### config.mk
export PLATFORM = ihp-sg13g2
export DESIGN_NAME = inst_packet_loader
export DESIGN_NICKNAME = d
export VERILOG_FILES = /design/src/rtl/vliw_pkg.sv /design/src/rtl/packet_assembler.sv /design/src/rtl/inst_packet_loader.sv
export SDC_FILE = /design/constraint.sdc
export NUM_CORES = 1
export LEC_CHECK = 0
export ABC_AREA = 0
export BUFFER_PORTS_ARGS = -buffer_cell sg13g2_buf_2
export CAP_MARGIN = 10
export CORE_MARGIN = 20
export CORE_UTILIZATION = 55
export CTS_CLUSTER_DIAMETER = 50
export CTS_CLUSTER_SIZE = 5
export DETAILED_ROUTE_END_ITERATION = 6
export GPL_ROUTABILITY_DRIVEN = 0
export GPL_TIMING_DRIVEN = 1
export PLACE_DENSITY = 0.81
export SLEW_MARGIN = 10
export SYNTH_ARGS = -nofsm -noshare
export SYNTH_HDL_FRONTEND = slang
export SYNTH_SLANG_ARGS = --single-unit
### constraint.sdc
create_clock -name clk -period 1.3 [get_ports clk]
set_input_delay 0.065 -clock clk [delete_from_list [all_inputs] [get_ports clk]]
set_output_delay 0.065 -clock clk [all_outputs]
set_load 0.05 [all_outputs]
### src/rtl/vliw_pkg.sv
// Shared VLIW definitions: packet geometry, slot positions and loader states.
package vliw_pkg;

   localparam int SLOTS  = 10;
   localparam int SLOT_W = 32;
   localparam int PKT_W  = SLOTS * SLOT_W;
   localparam int DEPTH  = 1024;
   localparam int AW     = $clog2(DEPTH);

   // Slot positions inside a packet; slot 0 occupies the most significant word.
   localparam int SLOT_ADD0  = 0;
   localparam int SLOT_ADD1  = 1;
   localparam int SLOT_MUL   = 2;
   localparam int SLOT_FADD0 = 3;
   localparam int SLOT_FADD1 = 4;
   localparam int SLOT_FMUL  = 5;
   localparam int SLOT_LOGIC = 6;
   localparam int SLOT_LDR   = 7;
   localparam int SLOT_STR   = 8;
   localparam int SLOT_MOV   = 9;

   typedef enum logic [2:0] {
      ST_IDLE  = 3'd0,
      ST_LOAD  = 3'd1,
      ST_FLUSH = 3'd2,
      ST_DONE  = 3'd3,
      ST_ERR   = 3'd4
   } loader_state_e;

   // Most significant bit of a slot word within a packet.
   function automatic int slot_msb(input int slot);
      return PKT_W - 1 - SLOT_W * slot;
   endfunction

endpackage

### src/rtl/packet_assembler.sv
// Collects slot words into a packet buffer. The outgoing packet is the buffer
// merged with the word being accepted, so a completing word is visible in the
// same cycle it is accepted. Slots never written stay zero (NOP).
module packet_assembler
   import vliw_pkg::*;
(
   input  logic              clk,
   input  logic              rst_n,
   input  logic              clr,
   input  logic              accept,
   input  logic [SLOT_W-1:0] data,
   input  logic              last,
   output logic              complete,
   output logic [PKT_W-1:0]  packet
);

   localparam int IW = $clog2(SLOTS);

   logic [IW-1:0]    idx_r;
   logic [PKT_W-1:0] buf_r;
   logic [PKT_W-1:0] merged_s;
   logic             complete_s;

   // Merge the incoming word into its slot and detect packet completion.
   always_comb begin
      merged_s   = buf_r;
      complete_s = 1'b0;
      if (accept) begin
         merged_s[slot_msb(int'(idx_r)) -: SLOT_W] = data;
         complete_s = (idx_r == IW'(SLOT_MOV)) || last;
      end else begin
         complete_s = 1'b0;
      end
   end

   // Slot index and buffer: clear on completion so the next word starts a fresh packet.
   always_ff @(posedge clk or negedge rst_n) begin
      if (!rst_n) begin
         idx_r <= '0;
         buf_r <= '0;
      end else if (clr) begin
         idx_r <= '0;
         buf_r <= '0;
      end else if (accept) begin
         if (complete_s) begin
            idx_r <= '0;
            buf_r <= '0;
         end else begin
            idx_r <= idx_r + IW'(1);
            buf_r <= merged_s;
         end
      end
   end

   assign complete = complete_s;
   assign packet   = merged_s;

endmodule

### src/rtl/inst_packet_loader.sv
// Instruction-memory loader: streams slot words into packets and writes them
// to consecutive addresses from a programmable base, flagging overflow at the
// top of memory.
module inst_packet_loader
   import vliw_pkg::*;
#(
   parameter int SLOTS_P  = SLOTS,
   parameter int SLOT_W_P = SLOT_W,
   parameter int PKT_W_P  = PKT_W,
   parameter int DEPTH_P  = DEPTH,
   parameter int AW_P     = AW
)
(
   input  logic                clk,
   input  logic                rst_n,
   input  logic                start,
   input  logic [AW_P-1:0]     base_addr,
   input  logic                in_valid,
   input  logic [SLOT_W_P-1:0] in_data,
   input  logic                in_last,
   output logic                in_ready,
   output logic                wr_en,
   output logic [AW_P-1:0]     wr_addr,
   output logic [PKT_W_P-1:0]  wr_packet,
   output logic                busy,
   output logic                done,
   output logic                err,
   output logic [AW_P:0]       pkt_count
);

   localparam int CW = AW_P + 1;
   localparam logic [AW_P-1:0] TOP_ADDR = AW_P'(DEPTH_P - 1);

   loader_state_e state_r;
   loader_state_e state_n;

   logic [AW_P-1:0]    addr_r;
   logic [CW-1:0]      pkt_count_r;
   logic               wr_en_r;
   logic [AW_P-1:0]    wr_addr_r;
   logic [PKT_W_P-1:0] wr_packet_r;
   logic               in_ready_r;
   logic               busy_r;
   logic               done_r;
   logic               err_r;

   logic               start_ok_s;
   logic               accept_s;
   logic               last_acc_s;
   logic               complete_s;
   logic [PKT_W-1:0]   packet_s;

   packet_assembler u_asm (
      .clk      (clk),
      .rst_n    (rst_n),
      .clr      (start_ok_s),
      .accept   (accept_s),
      .data     (in_data),
      .last     (in_last),
      .complete (complete_s),
      .packet   (packet_s)
   );

   // Handshake qualification and start acceptance.
   always_comb begin
      accept_s   = in_valid && in_ready_r;
      last_acc_s = accept_s && in_last;
      start_ok_s = 1'b0;
      if ((state_r == ST_IDLE) || (state_r == ST_ERR)) begin
         start_ok_s = start;
      end else begin
         start_ok_s = 1'b0;
      end
   end

   // Next-state logic for the load sequence.
   always_comb begin
      state_n = state_r;
      case (state_r)
         ST_IDLE: begin
            if (start) state_n = ST_LOAD;
            else       state_n = ST_IDLE;
         end
         ST_LOAD: begin
            if (complete_s) begin
               if (last_acc_s)               state_n = ST_FLUSH;
               else if (addr_r == TOP_ADDR)  state_n = ST_ERR;
               else                          state_n = ST_LOAD;
            end else begin
               state_n = ST_LOAD;
            end
         end
         ST_FLUSH: state_n = ST_DONE;
         ST_DONE:  state_n = ST_IDLE;
         ST_ERR: begin
            if (start) state_n = ST_LOAD;
            else       state_n = ST_ERR;
         end
         default:  state_n = ST_IDLE;
      endcase
   end

   // State register and status outputs registered from the next state.
   always_ff @(posedge clk or negedge rst_n) begin
      if (!rst_n) begin
         state_r    <= ST_IDLE;
         in_ready_r <= 1'b0;
         busy_r     <= 1'b0;
         done_r     <= 1'b0;
      end else begin
         state_r    <= state_n;
         in_ready_r <= (state_n == ST_LOAD);
         busy_r     <= (state_n == ST_LOAD) || (state_n == ST_FLUSH);
         done_r     <= (state_n == ST_DONE);
      end
   end

   // Address counter, packet count, write port and sticky error flag.
   always_ff @(posedge clk or negedge rst_n) begin
      if (!rst_n) begin
         addr_r      <= '0;
         pkt_count_r <= '0;
         wr_en_r     <= 1'b0;
         wr_addr_r   <= '0;
         wr_packet_r <= '0;
         err_r       <= 1'b0;
      end else begin
         wr_en_r <= 1'b0;
         if (start_ok_s) begin
            addr_r      <= base_addr;
            pkt_count_r <= '0;
            err_r       <= 1'b0;
         end else begin
            if (complete_s) begin
               wr_en_r     <= 1'b1;
               wr_addr_r   <= addr_r;
               wr_packet_r <= packet_s;
               pkt_count_r <= pkt_count_r + CW'(1);
               // The address saturates at the top of memory instead of wrapping.
               if (addr_r != TOP_ADDR) addr_r <= addr_r + AW_P'(1);
            end
            if (state_n == ST_ERR) err_r <= 1'b1;
         end
      end
   end

   assign in_ready  = in_ready_r;
   assign wr_en     = wr_en_r;
   assign wr_addr   = wr_addr_r;
   assign wr_packet = wr_packet_r;
   assign busy      = busy_r;
   assign done      = done_r;
   assign err       = err_r;
   assign pkt_count = pkt_count_r;

endmodule

==> results of run 1 <==
==> critical path: stages, from the launching register on <==
cell      delay [ns]
dfrbpq_2        0.21
nor2b_2         0.12
a21o_2          0.20
buf_1           0.10
nor2_2          0.08
buf_8           0.11
buf_2           0.08
a21oi_2         0.08
buf_8           0.11
buf_8           0.09
buf_16          0.08
o21ai_1         0.19
==> worst paths after layout <==
path	start	to	slack (ns)	cells past startpoint
min in group clk	start	u_asm.idx_r[3]	0.12	4
hold reg to reg	u_asm.buf_r[18]	u_asm.buf_r[18]	0.27	1
hold / removal	rst_n	u_asm.buf_r[49]	0.12	2
setup / recovery	u_asm.idx_r[0]	u_asm.buf_r[110]	-0.31	11
max in group asynchronous	rst_n	u_asm.buf_r[127]	0.63	3
setup reg to reg	u_asm.idx_r[0]	u_asm.buf_r[110]	-0.31	11
==> metrics by stage <==
stage	area, um^2	std cells	hold slack (ns)	TNS, ns	worst slack [ns]
floorplan	57800	3062	0.162	0	0.00815
global placement	64200	3767	0.255	-8.67	-0.109
detailed placement	64200	3768	0.258	-26.15	-0.257
CTS	76600	4082	0.0465	-3.72	-0.0641
global route	80500	4169	0.0562	-119.72	-0.350
finish	80500	4169	0.118	-85.18	-0.308
==> cell families after synthesis <==
logic type / Yosys count
DFF: 683
AOI/OAI and AO/OA: 687
xor gates and xnor gates: 6
buffers and inverters: 598
and+or+nand+nor: 772
muxes: 316
==> cells in the mapped netlist (all sizes together), types with 9 or more instances <==
master	count
nor2	182
o21ai	486
a22oi	11
inv	305
dfrbpq	683
nand4	9
nand3	11
mux2	316
buf	293
a21oi	186
nand2	476
and2	39
nor3	24
==> metal layers <==
| layer | part of all wire, % | vias to the layer above |
|---|---|---|
| Metal1 | - | 12700 |
| Metal2 | 48 | 15100 |
| Metal3 | 39 | 2874 |
| Metal4 | 13 | 75 |
| Metal5 | 0.23 | - |
==> flip-flops by register name (all words and copies together) (netlist names) <==
signal,flops
addr_r,10
busy,1
done,1
err,1
in_ready,1
pkt_count,11
state_r,3
u_asm.buf_r,320
u_asm.idx_r,4
wr_addr,10
wr_en,1
wr_packet,320
==> power by group through the flow <==
stage / logic [uW] / clock network [uW] / registers [uW]
CTS: 13000 / 31300 / 32100
global placement: 11100 / 0 / 32200
finish: 15100 / 32000 / 32300
floorplan: 5010 / 0 / 34600
detailed placement: 11300 / 0 / 32200
global route: 15700 / 32600 / 32400
==> layout make-up <==
cell class	count	area, um^2	area share, %
Sequential cell	683	33500	41.6
Clock inverter	12	72.6	0.0901
Inverter	305	1700	2.11
Timing Repair Buffer	1180	16800	20.9
Multi-Input combinational cell	1781	19200	23.8
Clock buffer	208	9280	11.5
==> what timing repair did <==
item / CTS / global route
setup endpoints to repair: 582 / 623
endpoints found under the hold margin: 154 / 0
gates resized for setup: 237 / 387
hold buffers: 47 / 0
pin swaps: 22 / 70
setup buffers: 52 / 92
==> impl_metrics.py, run 1 <==
metrics = {
    "clock_network": {
        "clk_pin_slew_ns": 0.03,
        "htreeDepth": 5,
        "cts-root-buf": "buf_16",
        "cts_sinks": 683,
        "clkLatencyLatePin_ns": 0.41,
        "cts_buffer_depth": 4,
        "cts_tree": "built",
        "cts_buffers": 190,
    },
    "setup_path": {
        "required_ns": 1.53,
        "crit_path_start_kind": "flop",
        "worst-path-max-fanout": 8,
        "worstPathArrival_ns": 1.84,
        "crit_path_end_kind": "flop",
        "crit_type": "reg2reg",
    },
    "global_route": {
        "antenna_found_initial": 0,
        "grt_pass1_wl_um": 234000,
        "gr-usage-all-layers_pct": 15.5,
        "grt_max_degree": 17,
        "use_metal3_pct": 22.2,
        "use_metal4_pct": 2.42,
        "grt_overflow": 0,
        "grt_pass1_vias": 27600,
        "use_metal2_pct": 39.6,
        "top_usage_layer": "Metal2",
    },
    "hold_path": {
        "hold_class": "in2async",
    },
    "die": {
        "boundaryPins": 393,
        "die_area_um2": 133000,
        "start_util_pct": 55.6,
        "die_w_um": 364,
        "n_tap_cell": 0,
        "chipHeight_um": 364,
        "core_area_um2": 104000,
        "num_rows": 85,
    },
    "synth": {
        "yosysWarnings": 1,
        "synthesis.area_um2": 57800,
        "synth.area.top_cells": "dfrbpq_1, mux2_1, o21ai_1, nand2_1, buf_8",
        "synthSimpleGateAreaFrac_pct": 10.7,
        "postSynthCellCount": 3062,
        "synth_comb_area_leader": "compound AO/OA/AOI/OAI gates",
        "synthesis.nets": 3109,
        "ys_types": 36,
        "muxShareOfSynthArea_pct": 9.92,
        "synth_compound_area_share_pct": 10.9,
        "synthXorXnorAreaFrac_pct": 0.151,
        "ys_seq_area_share_pct": 57.9,
        "ys_ff_latch": 683,
        "syn_avg_cell_area_um2": 18.9,
        "synth_top_cell_by_area": "dfrbpq_1",
        "yosysTopAreaCellShare_pct": 57.9,
        "synthFlopType": "dfrbpq_1",
    },
    "pwr": {
        "p_total_uw": 79400,
        "combinationalPowerShare_pct": 19.1,
        "vdd_ir_drop_max_mv": 20.4,
        "internal-power_uw": 60400,
        "power_density_nw_per_um2": 986,
        "p_sw_uw": 19000,
        "swShare_pct": 24.0,
        "seqPwrFrac_pct": 40.6,
        "p_leak_uw": 2.51,
        "clockPowerShare_pct": 40.3,
    },
    "sta": {
        "setup_viol_count_final": 657,
        "slew_viol_final": 0,
        "relSlewSlack_pct": 87.3,
        "worst_pin_slew_ns": 0.318,
        "timing.fmax_mhz": 622,
        "period_minus_slack_ns": 1.61,
        "layout_setup_ws_ns": -0.308,
        "finClkSkew_ns": 0.0207,
        "rsz0062_at_grt": "true",
        "fin_crit_sh_pct": 124,
        "drv_fanout": 1,
        "finalHoldViolCount": 0,
    },
    "status": {
        "outcome": "complete, but fails checks",
        "violations": "max-fanout violations, negative setup slack",
    },
    "placed_design": {
        "post-dp-hpwl_um": 98500,
        "port_buffers": 392,
    },
    "routing": {
        "ant_nets": 0,
        "wl_metal4_um": 24700,
        "vias": 30700,
        "route.detailed.drc": 0,
        "drt_iter0_markers": 3137,
        "drt-pass1-iter-count": 5,
        "via_per_inst": 7.37,
        "metal2_length_um": 88700,
        "metal3_length_um": 71700,
        "post_drt_wl_per_cell_um": 44.5,
        "drt_wl_total_um": 185000,
    },
    "layout": {
        "drive_above_1_share_pct": 31.9,
        "mostFrequentLayoutCells": "dfrbpq_1, buf_2, o21ai_1, nand2_1, mux2_1",
        "utilization_pct": 77.5,
        "final_common_cell": "dfrbpq_1",
        "finalNetCount": 4188,
        "antenna_cells": 0,
        "n_fill_cell": 3088,
        "area_growth_pct": 39.4,
    },
    "run": {
        "maxCapViolations": 0,
    },
}
No activity file was read; power rests on OpenSTA's default activity.
==> run 2: changes to the inputs <==
CTS_BUF_LIST = sg13g2_buf_8   (was default)
RECOVER_POWER = 25   (was default)
SLEW_MARGIN = 20   (was 10)
==> impl_metrics.py, run 2 (synthesized netlist as in run 1, its figures left out) <==
metrics = {
    "status": {
        "outcome": "complete, but fails checks",
        "violations": "max-fanout violations, negative setup slack",
    },
    "setup_path": {
        "crit_path_end_kind": "flop",
        "crit_type": "reg2reg",
        "timing.rr.start": "u_asm.idx_r[0]",
        "worstPathArrival_ns": 1.78,
        "worst-path-max-fanout": 5,
        "crit_path_start": "u_asm.idx_r[0]",
        "crit_path_start_kind": "flop",
        "r2r_cells": 8,
        "required_ns": 1.60,
    },
    "layout": {
        "area_growth_pct": 31.4,
        "mostFrequentLayoutCells": "dfrbpq_1, o21ai_1, buf_2, buf_8, nand2_1",
        "finalNetCount": 4181,
        "final_common_cell": "dfrbpq_1",
        "antenna_cells": 0,
        "drive_above_1_share_pct": 30.2,
    },
    "clock_network": {
        "htreeDepth": 5,
        "cts_tree": "built",
        "clkLatencyLatePin_ns": 0.45,
        "cts_buffers": 190,
        "cts-root-buf": "buf_8",
        "clk_pin_slew_ns": 0.03,
        "cts_sinks": 683,
        "cts_buffer_depth": 4,
    },
    "sta": {
        "timing.fmax_mhz": 679,
        "finClkSkew_ns": 0.0138,
        "worst_pin_slew_ns": 0.355,
        "fin_setup_tns_ns": -34.08,
        "slew_viol_final": 0,
        "relSlewSlack_pct": 85.8,
        "rsz0062_at_grt": "true",
        "finalHoldViolCount": 0,
        "period_minus_slack_ns": 1.47,
        "drv_fanout": 1,
        "layout_setup_ws_ns": -0.172,
        "setup_viol_count_final": 593,
        "fin_crit_sh_pct": 113,
    },
    "die": {
        "die_area_um2": 133000,
        "die_w_um": 364,
        "n_tap_cell": 0,
        "num_rows": 85,
        "chipHeight_um": 364,
        "start_util_pct": 55.6,
        "core_area_um2": 104000,
        "boundaryPins": 393,
    },
    "global_route": {
        "gr-usage-all-layers_pct": 13.6,
        "grt_pass1_vias": 26200,
        "grt_max_degree": 17,
        "antenna_found_initial": 0,
        "grt_pass1_wl_um": 208000,
        "grt_overflow": 0,
    },
    "placed_design": {
        "post-dp-hpwl_um": 98500,
        "port_buffers": 392,
    },
    "hold_path": {
        "min_from": "start",
        "hold_path_depth": 4,
        "hold_class": "in2reg",
    },
    "routing": {
        "post_drt_wl_per_cell_um": 38.6,
        "vias": 28500,
        "drt-pass1-iter-count": 6,
        "ant_nets": 0,
        "route.detailed.drc": 0,
        "drt_wl_total_um": 161000,
        "drt_iter0_markers": 2789,
        "via_per_inst": 6.84,
    },
    "pwr": {
        "clockPowerShare_pct": 27.8,
        "p_total_uw": 66200,
        "p_sw_uw": 16400,
        "swShare_pct": 24.8,
        "internal-power_uw": 49800,
        "vdd_ir_drop_max_mv": 26.1,
        "p_leak_uw": 2.62,
        "combinationalPowerShare_pct": 23.6,
        "power_density_nw_per_um2": 873,
        "seqPwrFrac_pct": 48.6,
    },
    "run": {
        "maxCapViolations": 0,
    },
}
## run 2: power groups by stage
| stage | clock (uW) | combinational [uW] | sequential [uW] |
|---|---|---|---|
| final | 18400 | 15600 | 32200 |
| after global routing | 19200 | 16300 | 32300 |
| after CTS | 18000 | 13000 | 32100 |
| after detailed placement | 0 | 11300 | 32200 |
| after global placement | 0 | 11100 | 32200 |
| after floorplan | 0 | 5010 | 34600 |
## run 2: area by class of cell
cell class	instances	area, um^2
clock buffer	205	4840
clock inverter	15	88.9
fill	3593	28000
inverter	305	1680
multi-input combinational	1781	19100
sequential	683	33500
timing repair buffer	1173	16700
## run 2: metal layers
| layer | routed length (um) | up-vias | global-route usage, % |
|---|---|---|---|
| Metal1 | - | 12700 | - |
| Metal2 | 80200 | 13800 | 33.9 |
| Metal3 | 66000 | 1861 | 21.0 |
| Metal4 | 14400 | 36 | 0.952 |
| Metal5 | 150 | - | 0 |
## run 2: worst paths after layout
check	endpoint	slack [ns]
worst max-delay path	addr_r[5]	-0.17
worst min-delay path	u_asm.idx_r[3]	0.07
worst max register to register	addr_r[5]	-0.17
worst min register to register	u_asm.buf_r[27]	0.27
max in group asynchronous	wr_packet[3]	0.17
min in group asynchronous	u_asm.buf_r[89]	0.27
## run 2: what timing repair did
item                                    CTS  global route
pin swaps                                30            49
setup buffers                            58            76
endpoints found under the setup margin  554           656
hold endpoints to repair                237             0
hold buffers                             47             0
resized for setup                       246           363
## run 2: critical path, cell delays in order, from the launching register on
cell and delay, ns:
dfrbpq_2 0.22, nor2b_2 0.13, buf_2 0.11, buf_1 0.08, a21oi_1 0.22, buf_2 0.16
nor3_1 0.20, a22oi_1 0.15, o21ai_1 0.08
## run 2: stage by stage
stage / hold WS (ns) / setup slack [ns] / util [%] / area [um^2] / cells
after floorplan: 0.162 / 0.00815 / - / 57800 / 3062
after global placement: 0.255 / -0.109 / 61.7 / 64200 / 3767
after detailed placement: 0.258 / -0.257 / 61.7 / 64200 / 3768
after CTS: 0.0187 / -0.0622 / 69.6 / 72300 / 4089
after global routing: 0.0176 / -0.238 / 73.0 / 75900 / 4162
final: 0.0724 / -0.172 / 73.0 / 75900 / 4162
==> run 3: changes to the inputs <==
SKIP_LAST_GASP = 1   (was default)
==> impl_metrics.py, run 3 (synthesized netlist as in run 1, its figures left out) <==
metrics = {
    "sta": {
        "drv_fanout": 1,
        "layout_setup_ws_ns": -0.183,
        "rsz0062_at_grt": "true",
        "fin_crit_sh_pct": 114,
        "finClkSkew_ns": 0.0156,
        "period_minus_slack_ns": 1.48,
        "finalHoldViolCount": 0,
        "worst_pin_slew_ns": 0.351,
        "relSlewSlack_pct": 86.0,
        "setup_viol_count_final": 600,
        "timing.fmax_mhz": 674,
        "slew_viol_final": 0,
    },
    "die": {
        "die_w_um": 364,
        "n_tap_cell": 0,
        "boundaryPins": 393,
        "chipHeight_um": 364,
        "core_area_um2": 104000,
        "num_rows": 85,
        "start_util_pct": 55.6,
        "die_area_um2": 133000,
    },
    "placed_design": {
        "numPlacedInstances": 3768,
        "placed_cell_area_um2": 64200,
        "post-dp-hpwl_um": 98500,
        "port_buffers": 392,
        "place_ws_ns": -0.257,
    },
    "setup_path": {
        "crit_path_end_kind": "flop",
        "crit_type": "reg2reg",
        "crit_path_start_kind": "flop",
        "worstPathArrival_ns": 1.78,
        "r2r_cells": 11,
        "timing.rr.start": "u_asm.idx_r[0]",
        "crit_path_cell_trace": "nor2b_2 -> a21o_1 -> buf_1 -> buf_1 -> nor2_2 -> buf_8 -> buf_1 -> a21oi_2 -> buf_8 -> buf_8 -> o21ai_1",
        "required_ns": 1.60,
        "r2r-end": "u_asm.buf_r[74]",
        "slowest_delay_ns": 0.21,
        "r2r_setup_slack_ns": -0.18,
        "cp_slowest_cell": "dfrbpq_2",
        "worst-path-max-fanout": 8,
    },
    "routing": {
        "ant_nets": 0,
        "route.detailed.drc": 0,
        "drt-pass1-iter-count": 5,
        "metal2_length_um": 77000,
        "drt_wl_total_um": 154000,
        "via_per_inst": 6.67,
        "metal3_length_um": 64000,
        "vias": 27600,
        "drt_iter0_markers": 2253,
        "wl_metal4_um": 12500,
        "post_drt_wl_per_cell_um": 37.0,
    },
    "layout": {
        "stdcell_count": 4145,
        "final_common_cell": "dfrbpq_1",
        "antenna_cells": 0,
        "drive_above_1_share_pct": 27.4,
        "finalNetCount": 4164,
        "mostFrequentLayoutCells": "dfrbpq_1, o21ai_1, buf_2, nand2_1, buf_8",
        "area_growth_pct": 28.5,
        "n_fill_cell": 3842,
        "final_cell_area_um2": 74200,
    },
    "status": {
        "outcome": "complete, but fails checks",
        "violations": "max-fanout violations, negative setup slack",
    },
    "clock_network": {
        "cts_buffers": 190,
        "clkLatencyLatePin_ns": 0.45,
        "clk_pin_slew_ns": 0.03,
        "cts_sinks": 683,
        "cts-root-buf": "buf_8",
        "cts_buffer_depth": 4,
        "cts_tree": "built",
        "htreeDepth": 5,
    },
    "global_route": {
        "gr-usage-all-layers_pct": 13.6,
        "grt_max_degree": 17,
        "grt_pass1_wl_um": 207000,
        "grt_overflow": 0,
        "antenna_found_initial": 0,
        "grt_pass1_vias": 26000,
    },
    "pwr": {
        "p_leak_uw": 2.65,
        "vdd_ir_drop_max_mv": 20.8,
        "power_density_nw_per_um2": 880,
    },
    "hold_path": {
        "hold_class": "in2reg",
        "min_from": "base_addr[3]",
        "hold_path_depth": 4,
        "hold_end": "addr_r[3]",
    },
    "run": {
        "maxCapViolations": 0,
    },
}
run 3: cell count changes in the layout (fill, tap and decap cells not counted), moves of 15 or more:
cell     change
a21oi_2     -56
buf_8       -22
nor2_1      +15
buf_2       +15
nand2_1     +28
nand2_2     -28
buf_16      -20
nor2_2      -15
a21oi_1     +56
run 3: area by class of cell:
type                       count  area [um^2]  area share (%)
sequential                   683        33500            45.1
multi-input combinational   1781        18700            25.1
timing repair buffer        1156        15500            20.9
clock buffer                 205         4840            6.51
inverter                     305         1680            2.26
clock inverter                15         88.9           0.120
run 3: where the power goes:
group	switching, uW	internal [uW]
clock	6730	11600
combinational	8360	6460
sequential	891	31300
run 3: timing repair:
item	4_1_cts	5_1_grt
gates cloned	0	0
gates resized for setup	211	209
pin swaps	29	38
setup buffers	58	66
endpoints found under the setup margin	554	655
hold endpoints to repair	237	0
hold buffers	45	0
run 3: critical path, delay by kind of cell, from the launching register on:
kind / cells / cell delay, ns
compound gates: 3 / 0.36
buf+inv: 6 / 0.58
flops: 1 / 0.21
simple gates: 2 / 0.18
run 3: metrics by stage:
step / total power, uW / TNS, ns / utilization [%] / hold WS (ns)
global placement: 43300 / -8.67 / 61.7 / 0.255
finish: 65300 / -34.54 / 71.4 / 0.194
detailed placement: 43500 / -26.15 / 61.7 / 0.258
floorplan: 39600 / 0 / - / 0.162
global route: 66900 / -79.42 / 71.4 / 0.129
CTS: 62900 / -3.75 / 69.3 / 0.0733
run 3: worst max path at each step:
stage / from / end / slack (ns)
3_3_place_gp: u_asm.idx_r[2] / wr_packet[122] / -0.11
4_1_cts: in_ready / pkt_count[2] / -0.07
3_5_place_dp: u_asm.idx_r[0] / wr_packet[102] / -0.26
6_report: u_asm.idx_r[0] / u_asm.buf_r[74] / -0.18
2_1_floorplan: in_ready / wr_packet[100] / 0.008
5_1_grt: u_asm.idx_r[0] / u_asm.buf_r[74] / -0.23
run 3: layer usage:
layer / vias up / part of all wire [%] / GRT usage, %
Metal4: 13 / 8.1 / 0.876
Metal3: 1564 / 42 / 20.9
Metal1: 12700 / - / -
Metal2: 13400 / 50 / 33.9
Metal5: - / 0.056 / 0
